==> src/rtl/shift_pkg.sv <==
// Shared constants for the shift-share arbiter: op codes, output-stage state encoding
// and default datapath widths.
package shift_pkg;

  localparam int DATA_W_DEF  = 32;
  localparam int SHAMT_W_DEF = 5;

  localparam logic [1:0] OP_SLL = 2'b00;
  localparam logic [1:0] OP_SRL = 2'b01;
  localparam logic [1:0] OP_SRA = 2'b10;
  localparam logic [1:0] OP_ROL = 2'b11;

  localparam logic [0:0] ST_EMPTY = 1'b0;
  localparam logic [0:0] ST_FULL  = 1'b1;

endpackage

==> src/rtl/shift_unit_core.sv <==
// Combinational shifter: SLL, SRL, SRA and op 11 (rotate-left when SHIFT_ARB_ROTATE_EN
// is defined, otherwise reserved and returning zero).
module shift_unit_core
  import shift_pkg::*;
#(
  parameter int DATA_W  = DATA_W_DEF,
  parameter int SHAMT_W = SHAMT_W_DEF
) (
  input  logic [DATA_W-1:0]  data_i,
  input  logic [SHAMT_W-1:0] shamt_i,
  input  logic [1:0]         op_i,
  output logic [DATA_W-1:0]  result_o
);

  // Op decode; a shift by DATA_W in the rotate term yields zero, so shamt=0 rotates cleanly.
  always_comb begin
    case (op_i)
      OP_SLL:  result_o = data_i << shamt_i;
      OP_SRL:  result_o = data_i >> shamt_i;
      OP_SRA:  result_o = DATA_W'($signed(data_i) >>> shamt_i);
`ifdef SHIFT_ARB_ROTATE_EN
      OP_ROL:  result_o = (data_i << shamt_i) | (data_i >> (DATA_W - int'(shamt_i)));
`else
      OP_ROL:  result_o = '0;
`endif
      default: result_o = '0;
    endcase
  end

endmodule

==> src/rtl/shift_share_arbiter.sv <==
// Round-robin arbiter sharing one shift_unit_core among NUM_REQ requesters, with a
// single-entry registered result stage. Optional macro: SHIFT_ARB_ROTATE_EN.
module shift_share_arbiter
  import shift_pkg::*;
#(
  parameter int NUM_REQ = 4,
  parameter int DATA_W  = DATA_W_DEF,
  parameter int SHAMT_W = SHAMT_W_DEF,
  parameter int ID_W    = 2
) (
  input  logic                         clk,
  input  logic                         rst_n,
  input  logic [NUM_REQ-1:0]           req_valid,
  output logic [NUM_REQ-1:0]           req_ready,
  input  logic [NUM_REQ*DATA_W-1:0]    req_data,
  input  logic [NUM_REQ*SHAMT_W-1:0]   req_shamt,
  input  logic [NUM_REQ*2-1:0]         req_op,
  output logic                         rsp_valid,
  input  logic                         rsp_ready,
  output logic [DATA_W-1:0]            rsp_data,
  output logic [ID_W-1:0]              rsp_id
);

  localparam logic [ID_W:0]   NUM_REQ_L = (ID_W+1)'(NUM_REQ);
  localparam logic [ID_W-1:0] LAST_ID   = ID_W'(NUM_REQ - 1);

  logic [0:0]         state_q, state_d;
  logic [ID_W-1:0]    rr_ptr_q, rr_ptr_d;
  logic [ID_W-1:0]    rsp_id_q, rsp_id_d;
  logic [DATA_W-1:0]  rsp_data_q, rsp_data_d;

  logic [NUM_REQ-1:0] rot_s;
  logic [ID_W-1:0]    pos_s, gnt_s;
  logic [ID_W:0]      sum_s;
  logic               found_s, can_accept_s, xfer_s;
  logic [DATA_W-1:0]  sel_data_s, result_s;
  logic [SHAMT_W-1:0] sel_shamt_s;
  logic [1:0]         sel_op_s;

  // Rotate valids so rr_ptr sits at bit 0, pick the lowest set bit, then map back.
  always_comb begin
    rot_s = NUM_REQ'({req_valid, req_valid} >> rr_ptr_q);
    pos_s = '0;
    for (int k = NUM_REQ - 1; k >= 0; k--) begin
      pos_s = rot_s[k] ? ID_W'(k) : pos_s;
    end
    found_s = |rot_s;
    sum_s   = {1'b0, rr_ptr_q} + {1'b0, pos_s};
    gnt_s   = (sum_s >= NUM_REQ_L) ? ID_W'(sum_s - NUM_REQ_L) : ID_W'(sum_s);
  end

  assign can_accept_s = (state_q == ST_EMPTY) | (rsp_valid & rsp_ready);
  // rst_n gating keeps req_ready low while the block is held in reset.
  assign xfer_s       = found_s & can_accept_s & rst_n;
  assign req_ready    = xfer_s ? ({{(NUM_REQ-1){1'b0}}, 1'b1} << gnt_s) : '0;

  assign sel_data_s  = req_data[int'(gnt_s)*DATA_W +: DATA_W];
  assign sel_shamt_s = req_shamt[int'(gnt_s)*SHAMT_W +: SHAMT_W];
  assign sel_op_s    = req_op[int'(gnt_s)*2 +: 2];

  shift_unit_core #(
    .DATA_W  (DATA_W),
    .SHAMT_W (SHAMT_W)
  ) u_core (
    .data_i   (sel_data_s),
    .shamt_i  (sel_shamt_s),
    .op_i     (sel_op_s),
    .result_o (result_s)
  );

  // Next state: a transfer wins over a plain drain so back-to-back ops leave no bubble.
  always_comb begin
    state_d    = state_q;
    rr_ptr_d   = rr_ptr_q;
    rsp_id_d   = rsp_id_q;
    rsp_data_d = rsp_data_q;
    if (xfer_s) begin
      state_d    = ST_FULL;
      rsp_data_d = result_s;
      rsp_id_d   = gnt_s;
      rr_ptr_d   = (gnt_s == LAST_ID) ? '0 : gnt_s + ID_W'(1);
    end else if (rsp_valid && rsp_ready) begin
      state_d = ST_EMPTY;
    end else begin
      state_d = state_q;
    end
  end

  // Output register stage and round-robin pointer.
  always_ff @(posedge clk or negedge rst_n) begin
    if (!rst_n) begin
      state_q    <= ST_EMPTY;
      rr_ptr_q   <= '0;
      rsp_id_q   <= '0;
      rsp_data_q <= '0;
    end else begin
      state_q    <= state_d;
      rr_ptr_q   <= rr_ptr_d;
      rsp_id_q   <= rsp_id_d;
      rsp_data_q <= rsp_data_d;
    end
  end

  assign rsp_valid = (state_q == ST_FULL);
  assign rsp_data  = rsp_data_q;
  assign rsp_id    = rsp_id_q;

endmodule

==> config.mk <==
export PLATFORM = ihp-sg13g2
export DESIGN_NAME = shift_share_arbiter
export DESIGN_NICKNAME = d
export VERILOG_FILES = /design/src/rtl/shift_pkg.sv /design/src/rtl/shift_unit_core.sv /design/src/rtl/shift_share_arbiter.sv
export SDC_FILE = /design/constraint.sdc
export NUM_CORES = 1
export LEC_CHECK = 0
export ABC_AREA = 1
export BUFFER_PORTS_ARGS = -buffer_cell sg13g2_buf_2
export CAP_MARGIN = 40
export CELL_PAD_IN_SITES_DETAIL_PLACEMENT = 0
export CELL_PAD_IN_SITES_GLOBAL_PLACEMENT = 2
export CORE_MARGIN = 20
export CORE_UTILIZATION = 34
export CTS_BUF_LIST = sg13g2_buf_2
export DETAILED_ROUTE_END_ITERATION = 6
export GPL_TIMING_DRIVEN = 0
export HOLD_SLACK_MARGIN = 0.1
export PLACE_DENSITY_LB_ADDON = 0.1
export RECOVER_POWER = 50
export SYNTH_ARGS = -nofsm -noshare
export SYNTH_HDL_FRONTEND = slang
export SYNTH_SLANG_ARGS = --single-unit
==> constraint.sdc <==
create_clock -name clk -period 3.1 [get_ports clk]
set_clock_uncertainty 0.05 [all_clocks]
set_input_delay 0.465 -clock clk [delete_from_list [all_inputs] [get_ports clk]]
set_output_delay 0.465 -clock clk [all_outputs]
set_load 0.02 [all_outputs]
* After elaboration in Yosys (flattened, before gate mapping)
Cells that the tools add are included.
Storage, ports and cells: output and inout bits 39, bits of input ports 163, logic and storage cells 40, flip-flop bits (word level) 37
Cells by class: muxes and demuxes 10, $lt $le $gt $ge 1, shift operators 8, bitwise operators 5, add/subtract/negate cells 3, multipliers 1, equal/unequal tests 4, reductions and logical operators 4
Operator list (number):
- 32-bit one-hot mux with 4 select lines | 1
- 128-bit by 8-bit variable part select with 32-bit output | 1
- 32-bit by 5-bit left shift with 32-bit output | 1
- 32-bit by 5-bit right shift with 32-bit output | 1
- 32-bit by 5-bit >>> shifter with 32-bit output | 1
- 20-bit by 6-bit variable part select with 5-bit output | 1
- 2-bit two-way mux | 6
- 8-bit by 4-bit variable part select with 2-bit output | 1
- 8-bit by 2-bit right shift with 4-bit output | 1
- 2-bit == test, second input constant | 3
- 2-bit by 3-bit multiplier with 5-bit output, second input constant | 1
- 4-bit two-way mux | 1
- 4-bit OR reduction | 1
- 1-bit by 2-bit left shift with 4-bit output, first input constant | 1
- 2-bit by 2-bit adder with 3-bit output | 1
- 1-bit bitwise AND | 3
- 3-bit greater-or-equal comparator, second input constant | 1
- 2-bit by 1-bit adder with 2-bit output, second input constant | 1
- 2-bit by 1-bit == test with 1-bit output, second input constant | 1
- 2-bit zero test | 1
- 1-bit two-way mux | 2
- 2-bit nonzero test | 1
- 2-bit by 1-bit subtractor with 2-bit output, second input constant | 1
- 1-bit logical AND | 1
- 2 further kinds | 2

* Logic depth before layout (Yosys ltp)
Gate-level depths: netlist of run 1.
depth in word-level cells 12, gate-level depth with buffers 30, depth with buffers taken out 26

* By module
From an unflattened synthesis of run 1, not the netlist that was laid out.
Second synthesis, totals: cells, all modules 1264, area, all modules 13098.2 µm²
By module, submodules not included:
- shift_unit_core | instances 1, cells each 787, area an instance 7045.3 µm², sequential area each 0.0 µm²
- shift_share_arbiter | instances 1, cells each 477, area an instance 6052.8 µm², sequential area each 1812.6 µm²

* Least setup slack after synthesis of run 1
Ideal clock, no wire load.
path type input to register, from in req_valid[3], to reg rsp_data_q[30], in the netlist rsp_data[30], path slack 857 ps, path buffers 6, arrival 2074 ps, required time 2931 ps, stages on the path 24, setup time 119 ps, path through nand2_1 -> nand3_1 -> nand2_1 -> nand2_1 -> nand2_1 -> nand3_1 -> buf_4 -> nand2_2 -> buf_8 -> nor2_1 -> buf_4 -> a22oi_1 -> nand3_1 -> buf_8 -> inv_8 -> buf_8 -> buf_2 -> nand3_1 -> a21oi_1 -> nor2_1 -> o21ai_1 -> nand2_1 -> nor2b_1 -> nor2_1
On the way: word-level cells in the longest chain between the ends 12, elaborated cells on any way between the ends 24, those cells by class add/sub: 2; mul: 1; order compare: 1; eq/ne: 3; shift: 7; mux: 6; bitwise: 2; reduce/logical: 2
Ends and longest elaborated chain:
- start: declaration | line shift_share_arbiter.sv:13 | input logic [NUM_REQ-1:0] req_valid,
- 8-bit by 2-bit right shift with 4-bit output (*) | line shift_share_arbiter.sv:42 | rot_s = NUM_REQ'({req_valid, req_valid} >> rr_ptr_q);
- 2-bit two-way mux (4 in a row) | line shift_share_arbiter.sv:45 | pos_s = rot_s[k] ? ID_W'(k) : pos_s;
- 2-bit by 2-bit adder with 3-bit output | line shift_share_arbiter.sv:48 | sum_s = {1'b0, rr_ptr_q} + {1'b0, pos_s};
- 3-bit greater-or-equal comparator / 2-bit by 1-bit subtractor with 2-bit output (equally long branches) | line shift_share_arbiter.sv:49 | gnt_s = (sum_s >= NUM_REQ_L) ? ID_W'(sum_s - NUM_REQ_L) : ID_W'(sum_s);
- 2-bit two-way mux | line shift_share_arbiter.sv:49
- 2-bit by 3-bit multiplier with 5-bit output | line shift_share_arbiter.sv:58 | assign sel_shamt_s = req_shamt[int'(gnt_s)*SHAMT_W +: SHAMT_W];
- 20-bit by 6-bit variable part select with 5-bit output | line shift_share_arbiter.sv:58
- 32-bit by 5-bit >>> shifter with 32-bit output (tied with other cells) | line shift_unit_core.sv:20 | OP_SRA: result_o = DATA_W'($signed(data_i) >>> shamt_i);
- 32-bit one-hot mux with 4 select lines | line shift_unit_core.sv:17 | case (op_i)
- end signal: assignment | line shift_share_arbiter.sv:100 | rsp_data_q <= rsp_data_d;
- end: declaration | line shift_share_arbiter.sv:30 | logic [DATA_W-1:0] rsp_data_q, rsp_data_d;
Mark *: on every way between the ends. The rest lies on a longest branch, timed or not. A chain may end at the register's enable or synchronous reset.

* Worst setup path in the final report of run 1
from reg rr_ptr_q[1], to reg rsp_data_q[25], in the netlist rsp_data[25]
On the way: word-level cells in the longest chain between the ends 12, elaborated cells on any way between the ends 24, those cells by class add/sub: 2; mul: 1; order compare: 1; eq/ne: 3; shift: 7; mux: 6; bitwise: 2; reduce/logical: 2
Ends and longest elaborated chain:
- start: declaration | line shift_share_arbiter.sv:28 | logic [ID_W-1:0] rr_ptr_q, rr_ptr_d;
- start signal: assignment | line shift_share_arbiter.sv:98 | rr_ptr_q <= rr_ptr_d;
- 8-bit by 2-bit right shift with 4-bit output | line shift_share_arbiter.sv:42
- 2-bit two-way mux (4 in a row) | line shift_share_arbiter.sv:45
- 2-bit by 2-bit adder with 3-bit output | line shift_share_arbiter.sv:48
- 3-bit greater-or-equal comparator / 2-bit by 1-bit subtractor with 2-bit output (equally long branches) | line shift_share_arbiter.sv:49
- 2-bit two-way mux | line shift_share_arbiter.sv:49
- 2-bit by 3-bit multiplier with 5-bit output | line shift_share_arbiter.sv:58
- 20-bit by 6-bit variable part select with 5-bit output | line shift_share_arbiter.sv:58
- 32-bit by 5-bit >>> shifter with 32-bit output (tied with other cells) | line shift_unit_core.sv:20
- 32-bit one-hot mux with 4 select lines | line shift_unit_core.sv:17
Several ways; a longest one is shown, not always the timed one.

==> results.toml, run 1 <==
[outcome]
status = "finished clean"

[critical_path]
cp_max_fo = 8
crit_buf_inv = 14
worst_r2r_path_depth = 29
crit_type = "flop to flop"
slowest_delay_ns = 0.21
cpLargestDelayFamily = "buffers and inverters"
crit_cells = 29
required_ns = 3.20
critPathArrivalTime_ns = 3.01
start_kind = "flop"
cp-end-kind = "flop"
critPathSlowestCell = "dfrbpq_2"

[sta]
rsz0062_at_grt = "yes"
drv_fanout = 0
worst_slack_ns = 0.194
clock.fmax_mhz = 344
slew_headroom_pct = 88.6
worst_slew_pin_slew_ns = 0.286
finalSetupViolations = 0
drv_slew = 0
timing.final.crit_share_pct = 93.7
period_minus_slack_ns = 2.91
hold_violations = 0

[logic_synthesis]
syn_area_mm2 = 0.0122
syn_inst = 1196
ys_warn_count = 1
yosysSeqAreaShare_pct = 14.8
syn_nets = 1359
ys_types = 29
synth-seq-cells = 37
synth_area_per_cell_um2 = 10.2

[grt]
grt-ovfl-total = 0
grt_start_max_net_pins = 9
grt_first_pass_wirelength_um = 75400
grt_pass1_vias = 9467
gr-usage-all-layers_pct = 13.3
antenna_found_initial = 0

[floorplan]
coreArea_mm2 = 0.0350
tap_cells = 0
io_pins = 202
die_area_mm2 = 0.0527
initial_core_util_pct = 34.9
die_y_um = 230
row_count = 49
die_w_um = 230

[cts]
htree_levels = 3
clk_latency_ns = 0.27
clkTransAtPathRegs_ns = 0.07
cts_sinks = 37
tritoncts = "done"
cts_root_buffer = "buf_2"
clk_path_buf_depth = 2
cts_made_buffers = 9

[placed_design]
placed_area_mm2 = 0.0146
dp.cells = 1471
dp_hpwl_um = 46400
portBuffers = 201
place_congestion = 0.590
dpl_worst_slack_ns = -0.815

[cells_and_area]
drive_gt1_share_pct = 28.3
nets = 1691
syn_to_final_growth_pct = 26.4
final_cell_mix = "nand3_1, nand2_1, buf_2, buf_1, nor2_1"
instances_no_fill = 1529
mostFrequentLayoutCell = "nand3_1"
insertedDiodeCount = 0
design_area_mm2 = 0.0155

[route]
routed_wl_um = 53200
drt_pre_antenna_iters = 5
drc_errors = 0
avgRoutedWirePerCell_um = 34.8
ant_nets = 0
vias_per_cell = 6.25
vias = 9558
drtIter0Drc = 666

[hold_path]
hold_path.class = "flop to flop"
hold_depth = 2

[flow_run]
maxCapViolCount = 0
==> cell families after synthesis <==
| kind of cell | after synthesis | share of synthesized area [%] |
|---|---|---|
| flops | 37 | 14.8 |
| compound gates | 112 | 8.93 |
| buf+inv | 120 | 11.9 |
| simple gates | 927 | 64.4 |
==> path summary, 6_finish.rpt <==
kind / slack [ns] / start / endpoint
worst min register to register: 0.25 / rsp_data[12] / rsp_data[12]
max in group asynchronous: 1.62 / rst_n / rsp_data[4]
worst max register to register: 0.19 / rr_ptr_q[1] / rsp_data[25]
worst max-delay path: 0.19 / rr_ptr_q[1] / rsp_data[25]
worst min-delay path: 0.25 / rsp_data[12] / rsp_data[12]
min in group asynchronous: 0.46 / rst_n / rsp_data[22]
==> flip-flops by register name, indices dropped and copies added, names as in the netlist <==
register and cells:
rsp_data 32, rsp_id 2, rsp_valid 1, rr_ptr_q 2
==> cells in the mapped netlist, drive strengths merged <==
cell / number / area share [%]
inv: 43 / 2.4
nor2: 118 / 7.4
dfrbpq: 37 / 15
nand2: 375 / 24
nand3b: 3 / 0.31
and3: 1 / 0.10
nand2b: 18 / 1.3
nor3: 17 / 1.3
a21oi: 70 / 5.4
and2: 13 / 0.96
nand3: 316 / 23
nand4: 2 / 0.18
a21o: 8 / 0.83
a221oi: 1 / 0.12
o21ai: 22 / 1.6
nor2b: 64 / 4.9
a22oi: 11 / 0.98
buf: 77 / 9.5
==> per-layer routing <==
metal	routed length, um	part of all wire [%]	track usage, %
Metal5	346	0.65	0.200
Metal4	2740	5.2	0.218
Metal3	26300	49	23.8
Metal2	23800	45	29.4
==> through the flow <==
stage / util (%) / setup TNS (ns) / hold slack (ns)
floorplan: - / 0 / 0.281
global placement: 40.1 / 0 / 0.231
detailed placement: 41.7 / -20.27 / 0.233
CTS: 42.7 / 0 / 0.254
global route: 44.1 / -0.0944 / 0.273
finish: 44.1 / 0 / 0.245
==> what timing repair did <==
| item | in CTS | in global routing |
|---|---|---|
| resized for setup | 45 | 55 |
| setup buffers | 13 | 33 |
| setup endpoints to repair | 33 | 34 |
| hold buffers | 0 | 0 |
| pin swaps | 10 | 43 |
==> cell type report <==
class,count,area (um^2)
Inverter,43,296
Clock buffer,9,81.6
Fill cell,2456,19600
Clock inverter,3,16.3
Buffer,77,1200
Timing Repair Buffer,321,3020
Multi-Input combinational cell,1039,9030
Sequential cell,37,1820
==> worst min-delay path, stage by stage, from the launching register on <==
cell and delay, ns:
dfrbpq_1 0.19, nand2_1 0.04, nand2_1 0.04
Power of run 1 is not shown: default switching activity piles up to over one toggle a cycle in this logic, so the estimate is an artifact.
==> inputs of run 2 (changes only) <==
- GPL_ROUTABILITY_DRIVEN: default -> 0
- MAX_ROUTING_LAYER: default -> Metal4
==> results.toml, run 2 (synthesis gave the netlist of run 1 again) <==
[outcome]
status = "finished clean"

[cells_and_area]
final_cell_mix = "nand3_1, nand2_1, buf_2, buf_1, nor2_1"
drive_gt1_share_pct = 28.4
mostFrequentLayoutCell = "nand3_1"
finish.utilization_pct = 44.1
syn_to_final_growth_pct = 26.3
register_area_mm2 = 0.00182
insertedDiodeCount = 0
multi_input_area_mm2 = 0.00904
nets = 1688
largest_reg_flops = 32
instances_no_fill = 1526
nFillCells = 2454

[critical_path]
startpoint = "rr_ptr_q[1]"
crit_buf_inv = 14
r2r_start = "rr_ptr_q[1]"
critPathSlowestCell = "dfrbpq_2"
start_kind = "flop"
critPathArrivalTime_ns = 3.02
cpLargestDelayFamily = "buffers and inverters"
crit_type = "flop to flop"
crit_top_cell = "buf_4"
cp-end-kind = "flop"
rrSetupSlack_ns = 0.18
cp_max_fo = 8
required_ns = 3.19
slowest_delay_ns = 0.21

[cts]
cts_made_buffers = 9
htree_levels = 3
clkTransAtPathRegs_ns = 0.08
cts_sinks = 37
tritoncts = "done"
clk_path_buf_depth = 2
clk_latency_ns = 0.28
cts_root_buffer = "buf_2"

[sta]
timing.final.crit_share_pct = 94.3
slew_headroom_pct = 86.9
hold_violations = 0
period_minus_slack_ns = 2.92
worst_slack_ns = 0.178
setup_tns_ns = 0
clock.fmax_mhz = 342
finalSetupViolations = 0
drv_fanout = 0
drv_slew = 0
worst_slew_pin_slew_ns = 0.329

[placed_design]
dpl_worst_slack_ns = -0.815
portBuffers = 201
dp.cells = 1471
dp_hpwl_um = 46400

[flow_run]
maxCapViolCount = 0

[route]
avgRoutedWirePerCell_um = 34.9
drt_pre_antenna_iters = 5
drtIter0Drc = 674
vias = 9532
ant_nets = 0
drc_errors = 0
routed_wl_um = 53300
vias_per_cell = 6.25

[floorplan]
io_pins = 202
die_w_um = 230
coreArea_mm2 = 0.0350
initial_core_util_pct = 34.9
die_area_mm2 = 0.0527
tap_cells = 0
row_count = 49
die_y_um = 230

[grt]
grt_start_max_net_pins = 9
grt_pass1_vias = 9537
grt-ovfl-total = 0
grt_first_pass_wirelength_um = 75300
gr-usage-all-layers_pct = 18.4
antenna_found_initial = 0

[hold_path]
hold_path_startpoint = "rsp_data[12]"
hold_path.class = "flop to flop"
-- run 2: cell count changes in the layout (fill, tap and decap cells not counted), sizes merged --
cell / previous run / this run
buf: 407 / 404
-- run 2: worst paths after layout --
path                                end  cells after the start
max                         rsp_data[5]                     27
min                        rsp_data[12]                      2
max reg2reg                 rsp_data[5]                     27
min reg2reg                rsp_data[12]                      2
max in group asynchronous   rsp_data[4]                      5
min in group asynchronous  rsp_data[22]                      2
-- run 2: area by class of cell --
class                   count  share of cell area, %
plain buffers              77                   7.84
clock inverters             3                  0.106
multi-input cells        1039                   58.5
flip-flops and latches     37                   11.8
inverters                  43                   1.94
clock buffers               9                  0.529
repair buffers            318                   19.3
-- run 2: layer usage --
metal	vias up	routed length [um]	GRT usage [%]	part of all wire [%]
Metal4	0	2780	0.192	5.2
Metal5	-	0	-	0
Metal2	4491	23900	29.4	45
Metal3	403	26600	24.0	50
Metal1	4638	-	-	-
-- run 2: worst register-to-register path: cells and delay by family, from the launching register on --
kind                   cells  stage delay, ns
and+or+nand+nor            9            0.61
buffers and inverters     14            1.40
DFF                        1            0.21
AOI/OAI and AO/OA          4            0.49
-- run 2: stage by stage --
| stage | cell area, um^2 | hold slack (ns) |
|---|---|---|
| global placement | 14100 | 0.231 |
| CTS | 15000 | 0.254 |
| finish | 15400 | 0.245 |
| floorplan | 12200 | 0.281 |
| global route | 15400 | 0.273 |
| detailed placement | 14600 | 0.233 |
-- run 2: timing repair --
action,CTS,global route
hold endpoints to repair,0,0
pin swaps,10,45
hold buffers,0,0
setup endpoints to repair,33,34
setup buffers,13,30
gates resized for setup,45,61
Power of run 2 is left out for the same reason.
==> inputs of run 3 (changes only) <==
- CORE_ASPECT_RATIO: default -> 2
- CORE_UTILIZATION: 34 -> 35
- SYNTH_HIERARCHICAL: default -> 1
==> results.toml, run 3 <==
[logic_synthesis]
synth_comb_area_leader = "simple AND/OR/NAND/NOR gates"
yosysMostFrequentCell = "nand3_1"
yosysSeqAreaShare_pct = 13.8
synth_area_per_cell_um2 = 10.4
ys_warn_count = 4
synth-compound-area-share_pct = 5.71
synth.top_cell.area_share_pct = 24.3
syn_inst = 1264
yosysTopAreaCell = "nand3_1"
syn_area_mm2 = 0.0131
ys_types = 31
synth_commonest_cells = "nand3_1, nand2_1, inv_1"
synth_mux_area_share_pct = 4.43
syn_nets = 1427
yosys-top-cells-area = "nand3_1, nand2_1, dfrbpq_1, nand2_2, nor3_1"
synthSimpleGateAreaFrac_pct = 60.1
synthXorXnorAreaFrac_pct = 0
synth-seq-cells = 37
synth_top_flop_cell = "dfrbpq_1"

[placed_design]
placed_area_mm2 = 0.0156
dp.cells = 1557
portBuffers = 201
dp_hpwl_um = 53000

[critical_path]
crit_type = "flop to flop"
required_ns = 3.20
critPathArrivalTime_ns = 3.11
worst_r2r_path_depth = 28
start_kind = "flop"
cpLargestDelayFamily = "simple AND/OR/NAND/NOR gates"
cp-end-kind = "flop"
crit_cells = 28
critPathSlowestCell = "nand3_1"
cp_max_fo = 8
slowest_delay_ns = 0.28
crit_buf_inv = 11
crit_top_cell = "nand2_2"

[floorplan]
tap_cells = 0
coreArea_mm2 = 0.0366
initial_core_util_pct = 35.8
io_pins = 202
die_w_um = 177
die_y_um = 314
die_area_mm2 = 0.0554
row_count = 71

[cts]
tritoncts = "done"
cts_sinks = 37
clk_path_buf_depth = 2
htree_levels = 3
cts_made_buffers = 9
cts_root_buffer = "buf_2"
clkTransAtPathRegs_ns = 0.07
clk_latency_ns = 0.27

[sta]
period_minus_slack_ns = 3.01
rsz0062_at_grt = "yes"
finalSetupViolations = 0
timing.final.crit_share_pct = 97.1
worst_slew_pin_slew_ns = 0.350
setup_tns_ns = 0
hold_violations = 0
slew_headroom_pct = 86.1
drv_fanout = 0
clock.fmax_mhz = 332
drv_slew = 0

[cells_and_area]
mostFrequentLayoutCell = "nand3_1"
largest_reg_flops = 32
multi_input_area_mm2 = 0.00938
instances_no_fill = 1637
nFillCells = 2441
syn_to_final_growth_pct = 34.2
finish.utilization_pct = 48.1
register_area_mm2 = 0.00181
drive_gt1_share_pct = 30.3
final_cell_mix = "nand3_1, nand2_1, buf_2, inv_1, buf_1"
nets = 1799
design_area_mm2 = 0.0176
insertedDiodeCount = 0

[route]
vias = 10782
wl_metal3_um = 21400
drtIter0Drc = 1028
metal2_length_um = 27400
drt_pre_antenna_iters = 4
routed_wl_um = 60600
avgRoutedWirePerCell_um = 37.0
highest_layer = "Metal4"
drc_errors = 0
ant_nets = 0
wl_metal4_um = 11800
vias_per_cell = 6.59

[outcome]
status = "finished clean"

[grt]
grt_first_pass_wirelength_um = 83500
grt_pass1_vias = 10129
antenna_found_initial = 0
gr-usage-all-layers_pct = 20.2
grt-ovfl-total = 0
grt_start_max_net_pins = 9

[hold_path]
hold_depth = 2
hold_path.class = "flop to flop"

[flow_run]
maxCapViolCount = 0
-- run 3: changes by cell type in the layout (fill, tap and decap cells not counted), sizes merged, moves of 3 or more --
| cell | before | now |
|---|---|---|
| and2 | 13 | 39 |
| mux2 | 0 | 32 |
| inv | 46 | 111 |
| and3 | 1 | 4 |
| nand2 | 375 | 332 |
| nor3 | 17 | 69 |
| nand3 | 316 | 351 |
| nor2 | 118 | 80 |
| nand2b | 18 | 10 |
| a21oi | 70 | 49 |
| buf | 404 | 462 |
| nor2b | 64 | 26 |
| a22oi | 11 | 0 |
-- run 3: routing by layer --
layer	global-route usage, %	up-vias
Metal2	37.6	4982
Metal1	-	4953
Metal3	17.9	847
Metal5	-	-
Metal4	5.95	0
-- run 3: cell type report --
class | instances | share of cell area [%]
buffer | 92 | 9.56
clock buffer | 9 | 0.464
clock inverter | 3 | 0.0929
inverter | 108 | 3.79
multi-input combinational | 1027 | 53.3
sequential | 37 | 10.3
timing repair buffer | 361 | 22.4
-- run 3: metrics by stage --
| step | setup WS, ns | hold WS [ns] |
|---|---|---|
| floorplan | 0.596 | 0.281 |
| global placement | -0.485 | 0.231 |
| detailed placement | -1.12 | 0.238 |
| CTS | -0.0502 | 0.260 |
| global route | -0.113 | 0.274 |
| finish | 0.0884 | 0.257 |
-- run 3: cells by family after synthesis --
family	Yosys count
muxes	32
DFF	37
and+or+nand+nor	918
AOI/OAI and AO/OA	77
buffers and inverters	200
-- run 3: worst paths after layout --
kind / startpoint / end / slack, ns
setup / recovery: rr_ptr_q[0] / rsp_data[16] / 0.09
hold / removal: rsp_id[1] / rsp_id[1] / 0.26
setup reg to reg: rr_ptr_q[0] / rsp_data[16] / 0.09
hold reg to reg: rsp_id[1] / rsp_id[1] / 0.26
max in group asynchronous: rst_n / rsp_data[15] / 1.91
min in group asynchronous: rst_n / rsp_data[30] / 0.61
-- run 3: repair_timing --
item,4_1_cts,5_1_grt
setup buffers,32,37
endpoints found under the setup margin,32,32
hold buffers,0,0
pin swaps,22,43
resized for setup,132,103
endpoints found under the hold margin,0,0
-- run 3: worst reg2reg max path: cells and delay by family, from the launching register on --
kind	cells	stage delay (ns)
flops	1	0.20
mux	1	0.19
buf+inv	11	1.03
simple gates	16	1.44
Power of run 3 is left out for the same reason.
